<file path="src/rtl/ov7670_capture.sv">
// ov7670_capture: OV7670 frame-timing capture stage.
// Waits for config_finished from ov7670_controller, locks onto the camera's
// vsync/href framing and packs byte pairs into RGB565 pixels with their
// coordinates and a linear frame-buffer address.
// Optional feature macro: OV7670_CAPTURE_DECIMATE_EN (2x2 decimation; only
// even-column/even-row pixels are emitted, with halved coordinates and a
// packed address).
`timescale 1ns/1ps

module ov7670_capture #(
    parameter int H_ACTIVE = 640,
    parameter int V_ACTIVE = 480,
    parameter int ADDR_W   = 19
) (
    input  logic                        clk,
    input  logic                        rst_n,
    input  logic                        config_finished,
    input  logic                        vsync,
    input  logic                        href,
    input  logic [7:0]                  d,
    output logic                        pix_valid,
    output logic [15:0]                 pix_data,
    output logic [$clog2(H_ACTIVE)-1:0] pix_x,
    output logic [$clog2(V_ACTIVE)-1:0] pix_y,
    output logic [ADDR_W-1:0]           pix_addr,
    output logic                        frame_start,
    output logic                        frame_done,
    output logic                        err
);

    localparam int X_W  = $clog2(H_ACTIVE);
    localparam int Y_W  = $clog2(V_ACTIVE);
    // Internal counters are one value wider than the coordinates so they can
    // sit at H_ACTIVE / V_ACTIVE (saturated, "out of range") without wrapping.
    localparam int XC_W = $clog2(H_ACTIVE + 1);
    localparam int YC_W = $clog2(V_ACTIVE + 1);
    localparam logic [XC_W-1:0] X_LIMIT = XC_W'(H_ACTIVE);
    localparam logic [YC_W-1:0] Y_LIMIT = YC_W'(V_ACTIVE);

    localparam logic [1:0] ST_WAIT_CFG   = 2'd0;
    localparam logic [1:0] ST_WAIT_FRAME = 2'd1;
    localparam logic [1:0] ST_ACTIVE     = 2'd2;

    // S0 input registers and previous-cycle copies for edge detection
    logic       vsync_s0;
    logic       href_s0;
    logic [7:0] d_s0;
    logic       vsync_q;
    logic       href_q;

    logic [1:0] state;
    logic [1:0] state_nxt;

    logic [XC_W-1:0] x_cnt;
    logic [YC_W-1:0] y_cnt;
    logic            phase;
    logic [7:0]      hi_byte;

`ifdef OV7670_CAPTURE_DECIMATE_EN
    logic [ADDR_W-1:0] emit_cnt;
`else
    localparam logic [ADDR_W-1:0] LINE_STEP = ADDR_W'(H_ACTIVE);
    logic [ADDR_W-1:0] line_base;
`endif

    logic vsync_fall;
    logic vsync_rise;
    logic enter_active;
    logic leave_active;
    logic capture;
    logic in_range;
    logic byte_ok;
    logic byte_drop;
    logic line_end;
    logic pixel_done;
    logic pix_emit;

    assign vsync_fall   = vsync_q & ~vsync_s0;
    assign vsync_rise   = ~vsync_q & vsync_s0;
    assign enter_active = (state == ST_WAIT_FRAME) && vsync_fall;
    assign leave_active = (state == ST_ACTIVE) && vsync_rise;
    // A vsync rise wins over any href activity in the same cycle, so a line
    // cut short by the end of frame never flags an error.
    assign capture      = (state == ST_ACTIVE) && !vsync_rise;
    assign in_range     = (x_cnt < X_LIMIT) && (y_cnt < Y_LIMIT);
    assign byte_ok      = capture && href_s0 && in_range;
    assign byte_drop    = capture && href_s0 && !in_range;
    assign line_end     = capture && !href_s0 && href_q;
    assign pixel_done   = byte_ok && phase;

`ifdef OV7670_CAPTURE_DECIMATE_EN
    assign pix_emit = pixel_done && !x_cnt[0] && !y_cnt[0];
`else
    assign pix_emit = pixel_done;
`endif

    // Register camera pins once (S0) and keep last S0 values for edges
    // NOTE: sequential state uses non-blocking (<=) so every register samples
    // pre-edge values; the async reset branch gives known values without a clock.
    always_ff @(posedge clk or negedge rst_n) begin
        if (!rst_n) begin
            // vsync_s0 resets low while vsync_q resets high: the first sample
            // after reset lands in WAIT_CFG, so a vsync already low mid-frame
            // cannot masquerade as a fresh falling edge.
            vsync_s0 <= 1'b0;
            href_s0  <= 1'b0;
            d_s0     <= 8'h00;
            vsync_q  <= 1'b1;
            href_q   <= 1'b0;
        end else begin
            vsync_s0 <= vsync;
            href_s0  <= href;
            d_s0     <= d;
            vsync_q  <= vsync_s0;
            href_q   <= href_s0;
        end
    end

    // Next-state logic: config gate, then frame lock on vsync edges
    // NOTE: state_nxt gets a default before the case so no path leaves it
    // unassigned, which would otherwise infer a latch.
    always_comb begin
        state_nxt = state;
        case (state)
            ST_WAIT_CFG:   if (config_finished) state_nxt = ST_WAIT_FRAME;
            ST_WAIT_FRAME: if (vsync_fall)      state_nxt = ST_ACTIVE;
            ST_ACTIVE:     if (vsync_rise)      state_nxt = ST_WAIT_FRAME;
            default:                            state_nxt = ST_WAIT_CFG;
        endcase
    end

    // State register
    always_ff @(posedge clk or negedge rst_n) begin
        if (!rst_n) begin
            state <= ST_WAIT_CFG;
        end else begin
            state <= state_nxt;
        end
    end

    // Position counters and byte-pair assembly
    always_ff @(posedge clk or negedge rst_n) begin
        if (!rst_n) begin
            x_cnt     <= '0;
            y_cnt     <= '0;
            phase     <= 1'b0;
            hi_byte   <= 8'h00;
`ifdef OV7670_CAPTURE_DECIMATE_EN
            emit_cnt  <= '0;
`else
            line_base <= '0;
`endif
        end else if (enter_active) begin
            x_cnt     <= '0;
            y_cnt     <= '0;
            phase     <= 1'b0;
`ifdef OV7670_CAPTURE_DECIMATE_EN
            emit_cnt  <= '0;
`else
            line_base <= '0;
`endif
        end else if (leave_active) begin
            // Partial pixel at end of frame is silently discarded.
            phase <= 1'b0;
        end else if (byte_ok) begin
            if (!phase) begin
                hi_byte <= d_s0;
                phase   <= 1'b1;
            end else begin
                phase <= 1'b0;
                x_cnt <= x_cnt + XC_W'(1);
`ifdef OV7670_CAPTURE_DECIMATE_EN
                if (pix_emit) emit_cnt <= emit_cnt + ADDR_W'(1);
`endif
            end
        end else if (line_end) begin
            x_cnt <= '0;
            phase <= 1'b0;
            if (y_cnt < Y_LIMIT) begin
                y_cnt <= y_cnt + YC_W'(1);
`ifndef OV7670_CAPTURE_DECIMATE_EN
                line_base <= line_base + LINE_STEP;
`endif
            end
        end
    end

    // Registered pixel outputs, frame pulses and sticky error
    always_ff @(posedge clk or negedge rst_n) begin
        if (!rst_n) begin
            pix_valid   <= 1'b0;
            pix_data    <= 16'h0000;
            pix_x       <= '0;
            pix_y       <= '0;
            pix_addr    <= '0;
            frame_start <= 1'b0;
            frame_done  <= 1'b0;
            err         <= 1'b0;
        end else begin
            pix_valid   <= pix_emit;
            frame_start <= enter_active;
            frame_done  <= leave_active;
            if (byte_drop || (line_end && phase)) begin
                err <= 1'b1;
            end
            if (pix_emit) begin
                pix_data <= {hi_byte, d_s0};
`ifdef OV7670_CAPTURE_DECIMATE_EN
                pix_x    <= X_W'(x_cnt >> 1);
                pix_y    <= Y_W'(y_cnt >> 1);
                pix_addr <= emit_cnt;
`else
                pix_x    <= X_W'(x_cnt);
                pix_y    <= Y_W'(y_cnt);
                pix_addr <= line_base + ADDR_W'(x_cnt);
`endif
            end
        end
    end

endmodule

</file>
<file path="config.mk">
export PLATFORM = ihp-sg13g2
export DESIGN_NAME = ov7670_capture
export DESIGN_NICKNAME = d
export VERILOG_FILES = /design/src/rtl/ov7670_capture.sv
export SDC_FILE = /design/constraint.sdc
export NUM_CORES = 1
export LEC_CHECK = 0
export BUFFER_PORTS_ARGS = -buffer_cell sg13g2_buf_1
export CAP_MARGIN = 20
export CORE_MARGIN = 17
export CORE_UTILIZATION = 52
export CTS_BUF_LIST = sg13g2_buf_4
export CTS_CLUSTER_SIZE = 5
export DETAILED_ROUTE_END_ITERATION = 10
export GPL_TIMING_DRIVEN = 1
export HOLD_SLACK_MARGIN = 0.05
export PLACE_DENSITY = 0.82
export SYNTH_ARGS = -nofsm -noshare
export SYNTH_HDL_FRONTEND = slang
export SYNTH_SLANG_ARGS = --single-unit
</file>
<file path="constraint.sdc">
create_clock -name clk -period 1.15 [get_ports clk]
set_input_delay 0 -clock clk [delete_from_list [all_inputs] [get_ports clk]]
set_output_delay 0 -clock clk [all_outputs]
set_load 0.02 [all_outputs]
</file>
==> results by group, run 1 <==
CTS
  – Htree depth: 4
  – CTS tree: done
  – Reg clk slew, reported paths: 0.06 ns
  – Clock Sink Count: 110
  – Clock root buffer: buf_4
  – TritonCTS Buffers: 17
  – CTS max path bufs: 2
  – Worst-Skew Late Latency: 0.30 ns

Placed design
  – Placed inst area: 9520 µm²
  – Port Buffers: 70
  – Placer Congestion: 0.480
  – DP HPWL: 9800 µm

Timing
  – Fmax: 824 MHz
  – Worst hold slack: 0.0873 ns
  – Slew HR: 0.899
  – RSZ-0062 raised after global routing: true
  – Tmin final: 1.21 ns
  – Clk_skew: 0.0103 ns
  – Max-slew violations: 0
  – Max-fanout violation count: 1
  – Setup ws final: -0.0637 ns
  – Fin crit share: 1.06
  – Setup violators final: 2
  – Worst slew pin tran: 0.252 ns
  – Setup TNS: -0.0662 ns
  – Fin. Hold Viols: 0

Synthesis
  – Largest family of logic cells by synthesized area: multiplexers
  – Syn. warnings: 1
  – Seq/Total Area, Yosys: 0.622
  – Syn Area/Cell: 23.5 µm²
  – Flops & latches, synth: 110
  – Synth Cell Area: 8660 µm²
  – Post-synthesis mux area share: 0.126
  – Post-synth cell types: 31
  – Xor/xnor share of the synthesized area: 0.0654
  – Simple-gate share of the synthesized area: 0.110
  – Syn_nets: 382
  – Compound-Gate Fraction of Synth Area: 0.0249
  – Ys flop type: dfrbpq_1
  – Synth Instances: 369

Setup path
  – CP Class: flip-flop to flip-flop
  – Max FO, Critical Path: 5
  – WP data required: 1.33 ns
  – Critical Path AT: 1.40 ns
  – Worst flop-to-flop path endpoint: line_base[11]
  – Setup slack, reg-to-reg: -0.06 ns
  – Critical Path End: line_base[11]
  – Worst R2R Start: state[1]
  – Reg2reg path depth: 8
  – Worst Setup Start Kind: flip-flop
  – Kind of end point of the critical path: flip-flop
  – Worst setup path startpoint: state[1]

Finish
  – Share of cells above drive strength 1: 0.137
  – P&R area growth vs syn: 20.6%
  – Most frequent cells in the layout: 117 x buf_1, 106 x dfrbpq_1, 60 x mux2_1, 33 x nor2_1, 30 x xnor2_1
  – Commonest non-fill, non-tap cell in the layout: buf_1
  – Inserted Diodes: 0
  – Utilization after layout: 0.651
  – Nets@finish: 547
  – Final instance area: 10400 µm²

Floorplanning
  – N_taps: 0
  – Initial Utilization: 0.540
  – FP Rows: 33
  – Ports: 71
  – CORE AREA: 16000 µm²
  – Horiz. Die Dim: 163 µm
  – Die Y: 163 µm
  – Die ar.: 26600 µm²

Power
  – PwrDens: 807 nW/µm²
  – Peak VDD IR: 0.0139 V
  – Leakage power: 426 nW

Global route
  – GRT overflow: 0
  – Antenna violations before repair: 0
  – Gr usage total: 0.0702
  – Vias in the first global route: 3308
  – Global-route wire length before repair: 21300 µm
  – Largest net degree at the start of global routing: 17

Detailed routing
  – First-pass DRT Iterations: 4
  – WL/cell: 25.4 µm
  – Initial drt markers: 168
  – DR DRC count: 0
  – Post-DR vias/cell: 5.95
  – Antenna viol nets, final: 0
  – DRT Wirelength: 13600 µm
  – Via Count: 3177

Run
  – Maxcap violations: 0

Run status
  – Failing checks: fanout limit, setup timing
  – Status: finished with violations

Worst hold path
  – Worst Hold Class: primary input to asynchronous set/reset pin
-- how the worst min path moves through the flow --
stage	endpoint	startpoint	depth (start not counted)	slack, ns
final	pix_addr[6]	rst_n	1	0.09
after global routing	pix_addr[6]	rst_n	1	0.08
after CTS	pix_addr[6]	rst_n	1	0.09
after detailed placement	d_s0[5]	d[5]	1	0.08
after global placement	d_s0[2]	d[2]	1	0.08
after floorplan	d_s0[0]	d[0]	0	0.03
-- power by group --
part,switching [mW],internal (mW),total [mW]
logic,0.581,0.530,1.11
registers,0.187,5.81,6.00
clock network,0.776,0.547,1.32
total,1.54,6.89,8.43
-- stage by stage --
stage | power [mW] | setup WS, ns | instances
2_1_floorplan | 6.69 | 0.0179 | 369
3_3_place_gp | 7.05 | 0.0236 | 491
3_5_place_dp | 7.10 | -0.0485 | 492
4_1_cts | 8.42 | -0.0113 | 527
5_1_grt | 8.73 | -0.155 | 534
6_report | 8.43 | -0.0637 | 534
-- state kept, by name (all words and copies together), names as in the netlist, 2 cells and up --
signal     count
pix_x         10
x_cnt         10
pix_addr      17
pix_y          9
hi_byte        8
d_s0           8
pix_data      16
line_base     12
state          2
y_cnt          9
-- per-layer routing --
metal   vias up  GRT usage  routed length, µm  part of all wire
Metal1     1684          -                  -                 -
Metal2     1440      0.185               7610              0.56
Metal3       53      0.104               5610              0.41
Metal4        0    0.00120                325             0.024
Metal5        -          0                  0                 0
-- timing repair --
item | CTS | global route
setup buffers | 6 | 7
hold buffers | 11 | 0
endpoints found under the setup margin | 52 | 81
cloned | 0 | 0
resized for setup | 5 | 33
pin swaps | 5 | 15
endpoints found under the hold margin | 11 | 0
-- cell families (layout without fill, tap and decap cells) --
kind of cell / count (synthesis) / in the layout
AND/OR/NAND/NOR: 106 / 106
XOR/XNOR: 39 / 39
AO/OA/AOI/OAI: 22 / 22
buffers and inverters: 32 / 197
multiplexers: 60 / 60
flip-flops: 110 / 110
-- critical path, stage by stage (launching register included) --
cell and delay, ns:
dfrbpq_1 0.19, nor2b_2 0.11, buf_1 0.09, nand4_1 0.13
buf_8 0.12, buf_1 0.10, nor3_1 0.17, xnor2_1 0.13
nor2_1 0.05
-- Yosys cell counts (4+ instances only) --
library cell    n  area, µm²
dfrbpq_1      110       5390
mux2_1         60       1090
nor2_1         33        240
xnor2_1        30        435
inv_1          14       76.2
nand3_1        14        127
nand2_1        13       94.3
nand4_1        12        131
o21ai_1         9       81.6
xor2_1          9        131
a21oi_1         7       63.5
nor3_1          7       63.5
nor4_1          7       76.2
buf_1           5       36.3
buf_16          5        227
buf_2           4       36.3
-- cell type report --
type	count	area, µm²
Timing Repair Buffer	164	1810
Fill cell	728	5600
Clock inverter	2	10.9
Sequential cell	110	5400
Multi-Input combinational cell	227	2910
Inverter	14	78.0
Clock buffer	17	247
Power figures use the tool's default switching activity.
==> run 2: changes to the inputs <==
--- a/config.mk
+++ b/config.mk
@@ -15,6 +15,7 @@
 export GPL_TIMING_DRIVEN = 1
 export HOLD_SLACK_MARGIN = 0.05
 export PLACE_DENSITY = 0.82
+export REMOVE_ABC_BUFFERS = 1
 export SYNTH_ARGS = -nofsm -noshare
 export SYNTH_HDL_FRONTEND = slang
 export SYNTH_SLANG_ARGS = --single-unit
==> results by group, run 2 (same netlist as run 1, synthesis figures left out) <==
Global route
  – Global-route wire length before repair: 22000 µm
  – Gr usage total: 0.0725
  – Antenna violations before repair: 0
  – Vias in the first global route: 3399
  – Largest net degree at the start of global routing: 17
  – GRT overflow: 0

Timing
  – Setup ws final: -0.0809 ns
  – RSZ-0062 raised after global routing: true
  – Clk_skew: 0.00986 ns
  – Slew HR: 0.894
  – Worst slew pin tran: 0.267 ns
  – Max-fanout violation count: 1
  – Fin. Hold Viols: 0
  – Setup violators final: 82
  – Fmax: 812 MHz
  – Fin crit share: 1.07
  – Tmin final: 1.23 ns
  – Max-slew violations: 0

Power
  – Leakage power: 425 nW
  – Total Power: 8.48 mW
  – Seq pwr share: 0.707
  – PwrDens: 820 nW/µm²
  – Switching Fraction: 0.184
  – Internal power: 6.92 mW
  – Peak VDD IR: 0.0112 V
  – Comb pwr share: 0.139
  – Sw Pwr: 1.56 mW
  – Clock share of power: 0.154

Setup path
  – Worst Setup Start Kind: flip-flop
  – CP Class: flip-flop to flip-flop
  – Kind of end point of the critical path: flip-flop
  – Critical Path AT: 1.41 ns
  – Max FO, Critical Path: 4
  – WP data required: 1.33 ns

CTS
  – Clock root buffer: buf_4
  – Worst-Skew Late Latency: 0.30 ns
  – CTS max path bufs: 2
  – Reg clk slew, reported paths: 0.05 ns
  – Htree depth: 4
  – CTS tree: done
  – Clock Sink Count: 110
  – TritonCTS Buffers: 17

Finish
  – Utilization after layout: 0.645
  – Inserted Diodes: 0
  – Commonest non-fill, non-tap cell in the layout: buf_1
  – Post-Layout Cell Count: 546
  – Nets@finish: 559
  – Largest Register: pix_addr
  – P&R area growth vs syn: 19.5%
  – Most frequent cells in the layout: 133 x buf_1, 107 x dfrbpq_1, 60 x mux2_1, 31 x nor2_1, 30 x xnor2_1
  – Largest registers: pix_addr (17), pix_data (16), line_base (12)
  – Final instance area: 10300 µm²
  – Number of flip-flops under the largest register name: 17
  – Share of cells above drive strength 1: 0.132

Detailed routing
  – Via Count: 3245
  – DR DRC count: 0
  – DRT Wirelength: 14300 µm
  – WL/cell: 26.2 µm
  – First-pass DRT Iterations: 4
  – Initial drt markers: 160
  – Antenna viol nets, final: 0
  – Post-DR vias/cell: 5.94

Floorplanning
  – Initial Utilization: 0.540
  – Ports: 71
  – Die ar.: 26600 µm²
  – CORE AREA: 16000 µm²
  – Horiz. Die Dim: 163 µm
  – Die Y: 163 µm
  – N_taps: 0
  – FP Rows: 33

Run status
  – Failing checks: fanout limit, setup timing
  – Status: finished with violations

Worst hold path
  – Worst Hold Class: primary input to flip-flop

Placed design
  – Placed inst area: 9560 µm²
  – Port Buffers: 70
  – Placer Congestion: 0.491
  – Place WS: -0.0422 ns
  – Placed Cells incl. Taps: 498
  – DP HPWL: 10200 µm

Run
  – Maxcap violations: 0
## run 2: cell count changes in the layout (fill, tap and decap cells not counted), sizes merged
cell	before	now
buf	170	182
## run 2: layout make-up
type / instances / area (µm²)
clock buffers: 17 / 247
clock inverters: 2 / 10.9
fillers: 737 / 5700
inverters: 14 / 78.0
multi-input cells: 227 / 2940
flip-flops and latches: 110 / 5390
repair buffers: 176 / 1680
## run 2: what timing repair did
| action | 4_1_cts | 5_1_grt |
|---|---|---|
| setup buffers | 4 | 15 |
| setup endpoints to repair | 18 | 82 |
| gates resized for setup | 7 | 27 |
| pin swaps | 7 | 19 |
| hold endpoints to repair | 11 | 0 |
| hold buffers | 11 | 0 |
## run 2: path summary, 6_finish.rpt
path | start | cells after the start | endpoint | slack [ns]
hold reg to reg | href_s0 | 0 | href_q | 0.23
min in group asynchronous | rst_n | 2 | y_cnt[1] | 0.18
max in group asynchronous | rst_n | 3 | vsync_s0 | 0.67
setup reg to reg | state[1] | 8 | y_cnt[5] | -0.08
hold / removal | href | 2 | href_s0 | 0.15
setup / recovery | state[1] | 8 | y_cnt[5] | -0.08
## run 2: routing by layer
layer   wire length, µm  vias up  share of wire  track usage
Metal5                0        -              0            0
Metal4              438        0          0.031      0.00103
Metal3             5770       73           0.40        0.107
Metal2             8120     1464           0.57        0.191
Metal1                -     1708              -            -
## run 2: power by group through the flow
stage / clock network (mW) / logic, mW / registers [mW]
floorplan: 0 / 0.462 / 6.18
global placement: 0 / 1.01 / 6.05
detailed placement: 0 / 1.05 / 6.07
CTS: 1.34 / 1.09 / 5.99
global route: 1.48 / 1.27 / 6.03
finish: 1.31 / 1.18 / 6.00
## run 2: through the flow
step | TNS, ns | hold slack, ns
after floorplan | -38.47 | 0.0322
after global placement | 0 | 0.0842
after detailed placement | -0.156 | 0.0838
after CTS | -0.00431 | 0.137
after global routing | -9.43 | 0.110
final | -2.90 | 0.154
## run 2: critical path, cell delays in order (launching register included)
cell and delay [ns]:
dfrbpq_1 0.21, nor2b_2 0.17, buf_8 0.11, nand4_1 0.12, buf_2 0.13, nor3_2 0.14
buf_1 0.12, xnor2_1 0.09, nor2_1 0.04
==> run 3: changes to the inputs <==
==> constraint.sdc (replaced) <==
create_clock -name clk -period 1 [get_ports clk]
set_input_delay 0 -clock clk [delete_from_list [all_inputs] [get_ports clk]]
set_output_delay 0 -clock clk [all_outputs]
set_load 0.02 [all_outputs]
==> results by group, run 3 (same netlist as run 1, synthesis figures left out) <==
Floorplanning
  – Ports: 71
  – Horiz. Die Dim: 163 µm
  – CORE AREA: 16000 µm²
  – Initial Utilization: 0.540
  – N_taps: 0
  – Die Y: 163 µm
  – Die ar.: 26600 µm²
  – FP Rows: 33

Global route
  – Global-route wire length before repair: 23100 µm
  – Antenna violations before repair: 0
  – Gr usage total: 0.0754
  – Vias in the first global route: 3548
  – Largest net degree at the start of global routing: 17
  – GRT overflow: 0

Placed design
  – DP HPWL: 10500 µm
  – Port Buffers: 70
  – Placed Cells incl. Taps: 524
  – Placer Congestion: 0.490

Power
  – Switching Fraction: 0.183
  – Leakage power: 407 nW
  – Internal power: 8.01 mW
  – Peak VDD IR: 0.00770 V
  – Clock share of power: 0.153
  – Seq pwr share: 0.700
  – Comb pwr share: 0.147
  – Sw Pwr: 1.79 mW
  – PwrDens: 899 nW/µm²

Timing
  – Fmax: 842 MHz
  – Fin crit share: 1.19
  – Setup TNS: -13.24 ns
  – Worst hold slack: 0.161 ns
  – Tmin final: 1.19 ns
  – Setup violators final: 94
  – Clk_skew: 0.00786 ns
  – RSZ-0062 raised after global routing: true
  – Worst slew pin tran: 0.248 ns
  – Slew HR: 0.901
  – Fin. Hold Viols: 0
  – Max-fanout violation count: 1
  – Max-slew violations: 0
  – Setup ws final: -0.188 ns

Worst hold path
  – Worst Hold Class: primary input to flip-flop
  – Hold depth: 2
  – Hold Path End: d_s0[7]
  – Hold Path Origin: d[7]

Finish
  – Share of cells above drive strength 1: 0.168
  – Inserted Diodes: 0
  – Number of flip-flops under the largest register name: 17
  – Largest registers: pix_addr (17), pix_data (16), line_base (12)
  – P&R area growth vs syn: 25.9%
  – Nets@finish: 595
  – Largest Register: pix_addr
  – Commonest non-fill, non-tap cell in the layout: buf_1
  – Most frequent cells in the layout: 147 x buf_1, 105 x dfrbpq_1, 60 x mux2_1, 32 x nor2_1, 30 x xnor2_1
  – Post-Layout Cell Count: 582

Run status
  – Status: finished with violations
  – Failing checks: fanout limit, setup timing

Setup path
  – Worst Setup Start Kind: flip-flop
  – Worst flop-to-flop path endpoint: pix_data[5]
  – Worst setup path startpoint: state[1]
  – Worst R2R Start: state[1]
  – Setup slack, reg-to-reg: -0.19 ns
  – Kind of end point of the critical path: flip-flop
  – CP Class: flip-flop to flip-flop
  – Reg2reg path depth: 8
  – WP data required: 1.17 ns
  – Max FO, Critical Path: 7
  – Critical Path AT: 1.36 ns

Detailed routing
  – Antenna viol nets, final: 0
  – Post-DR vias/cell: 5.78
  – Via Count: 3362
  – Initial drt markers: 145
  – DRT Wirelength: 14400 µm
  – DR DRC count: 0
  – WL/cell: 24.8 µm
  – First-pass DRT Iterations: 4

CTS
  – Reg clk slew, reported paths: 0.05 ns
  – TritonCTS Buffers: 17
  – Clock root buffer: buf_4
  – Worst-Skew Late Latency: 0.29 ns
  – CTS max path bufs: 2
  – Clock Sink Count: 110
  – Htree depth: 4
  – CTS tree: done

Run
  – Maxcap violations: 0
[run 3: power by group through the flow]
stage                     clock network, mW  logic [mW]  registers (mW)
after global placement                    0        1.23            6.93
final                                  1.50        1.44            6.86
after floorplan                           0       0.531            7.11
after CTS                              1.53        1.38            6.86
after global routing                   1.68        1.56            6.90
after detailed placement                  0        1.29            6.96
[run 3: per-stage QoR]
step | utilization | area [µm²] | setup WS [ns] | total power, mW
2_1_floorplan | - | 8290 | -0.770 | 7.64
6_report | 0.680 | 10900 | -0.188 | 9.80
3_5_place_dp | 0.616 | 9880 | -0.158 | 8.24
4_1_cts | 0.665 | 10700 | -0.125 | 9.78
5_1_grt | 0.680 | 10900 | -0.270 | 10.1
3_3_place_gp | 0.616 | 9880 | -0.107 | 8.17
[run 3: critical path, cell delays in order, from the launching register on]
cell and delay, ns:
dfrbpq_1 0.19, nor2b_2 0.12, nand3_1 0.11, buf_4 0.11, nor2_2 0.07, nand2_2 0.12
buf_8 0.12, buf_16 0.08, mux2_1 0.14
[run 3: worst max path at each step]
stage,end,cells past startpoint
6_report,pix_data[5],8
5_1_grt,pix_addr[14],8
4_1_cts,pix_data[5],8
3_5_place_dp,pix_data[13],7
3_3_place_gp,pix_data[9],7
2_1_floorplan,pix_addr[10],5
[run 3: final cells by class]
class / count / area, µm²
multi-input combinational: 227 / 2960
inverter: 14 / 78.0
clock inverter: 2 / 10.9
timing repair buffer: 212 / 2210
fill: 681 / 5140
sequential: 110 / 5400
clock buffer: 17 / 247
[run 3: timing repair]
action | CTS | global route
setup endpoints to repair | 90 | 94
pin swaps | 12 | 19
endpoints found under the hold margin | 11 | 1
hold buffers | 11 | 1
resized for setup | 19 | 33
setup buffers | 24 | 9
[run 3: layer usage]
layer / up-vias / wire [µm] / global-route usage
Metal5: - / 7 / 0
Metal2: 1499 / 8190 / 0.202
Metal3: 73 / 5870 / 0.109
Metal4: 4 / 376 / 0.000859
Metal1: 1786 / - / -
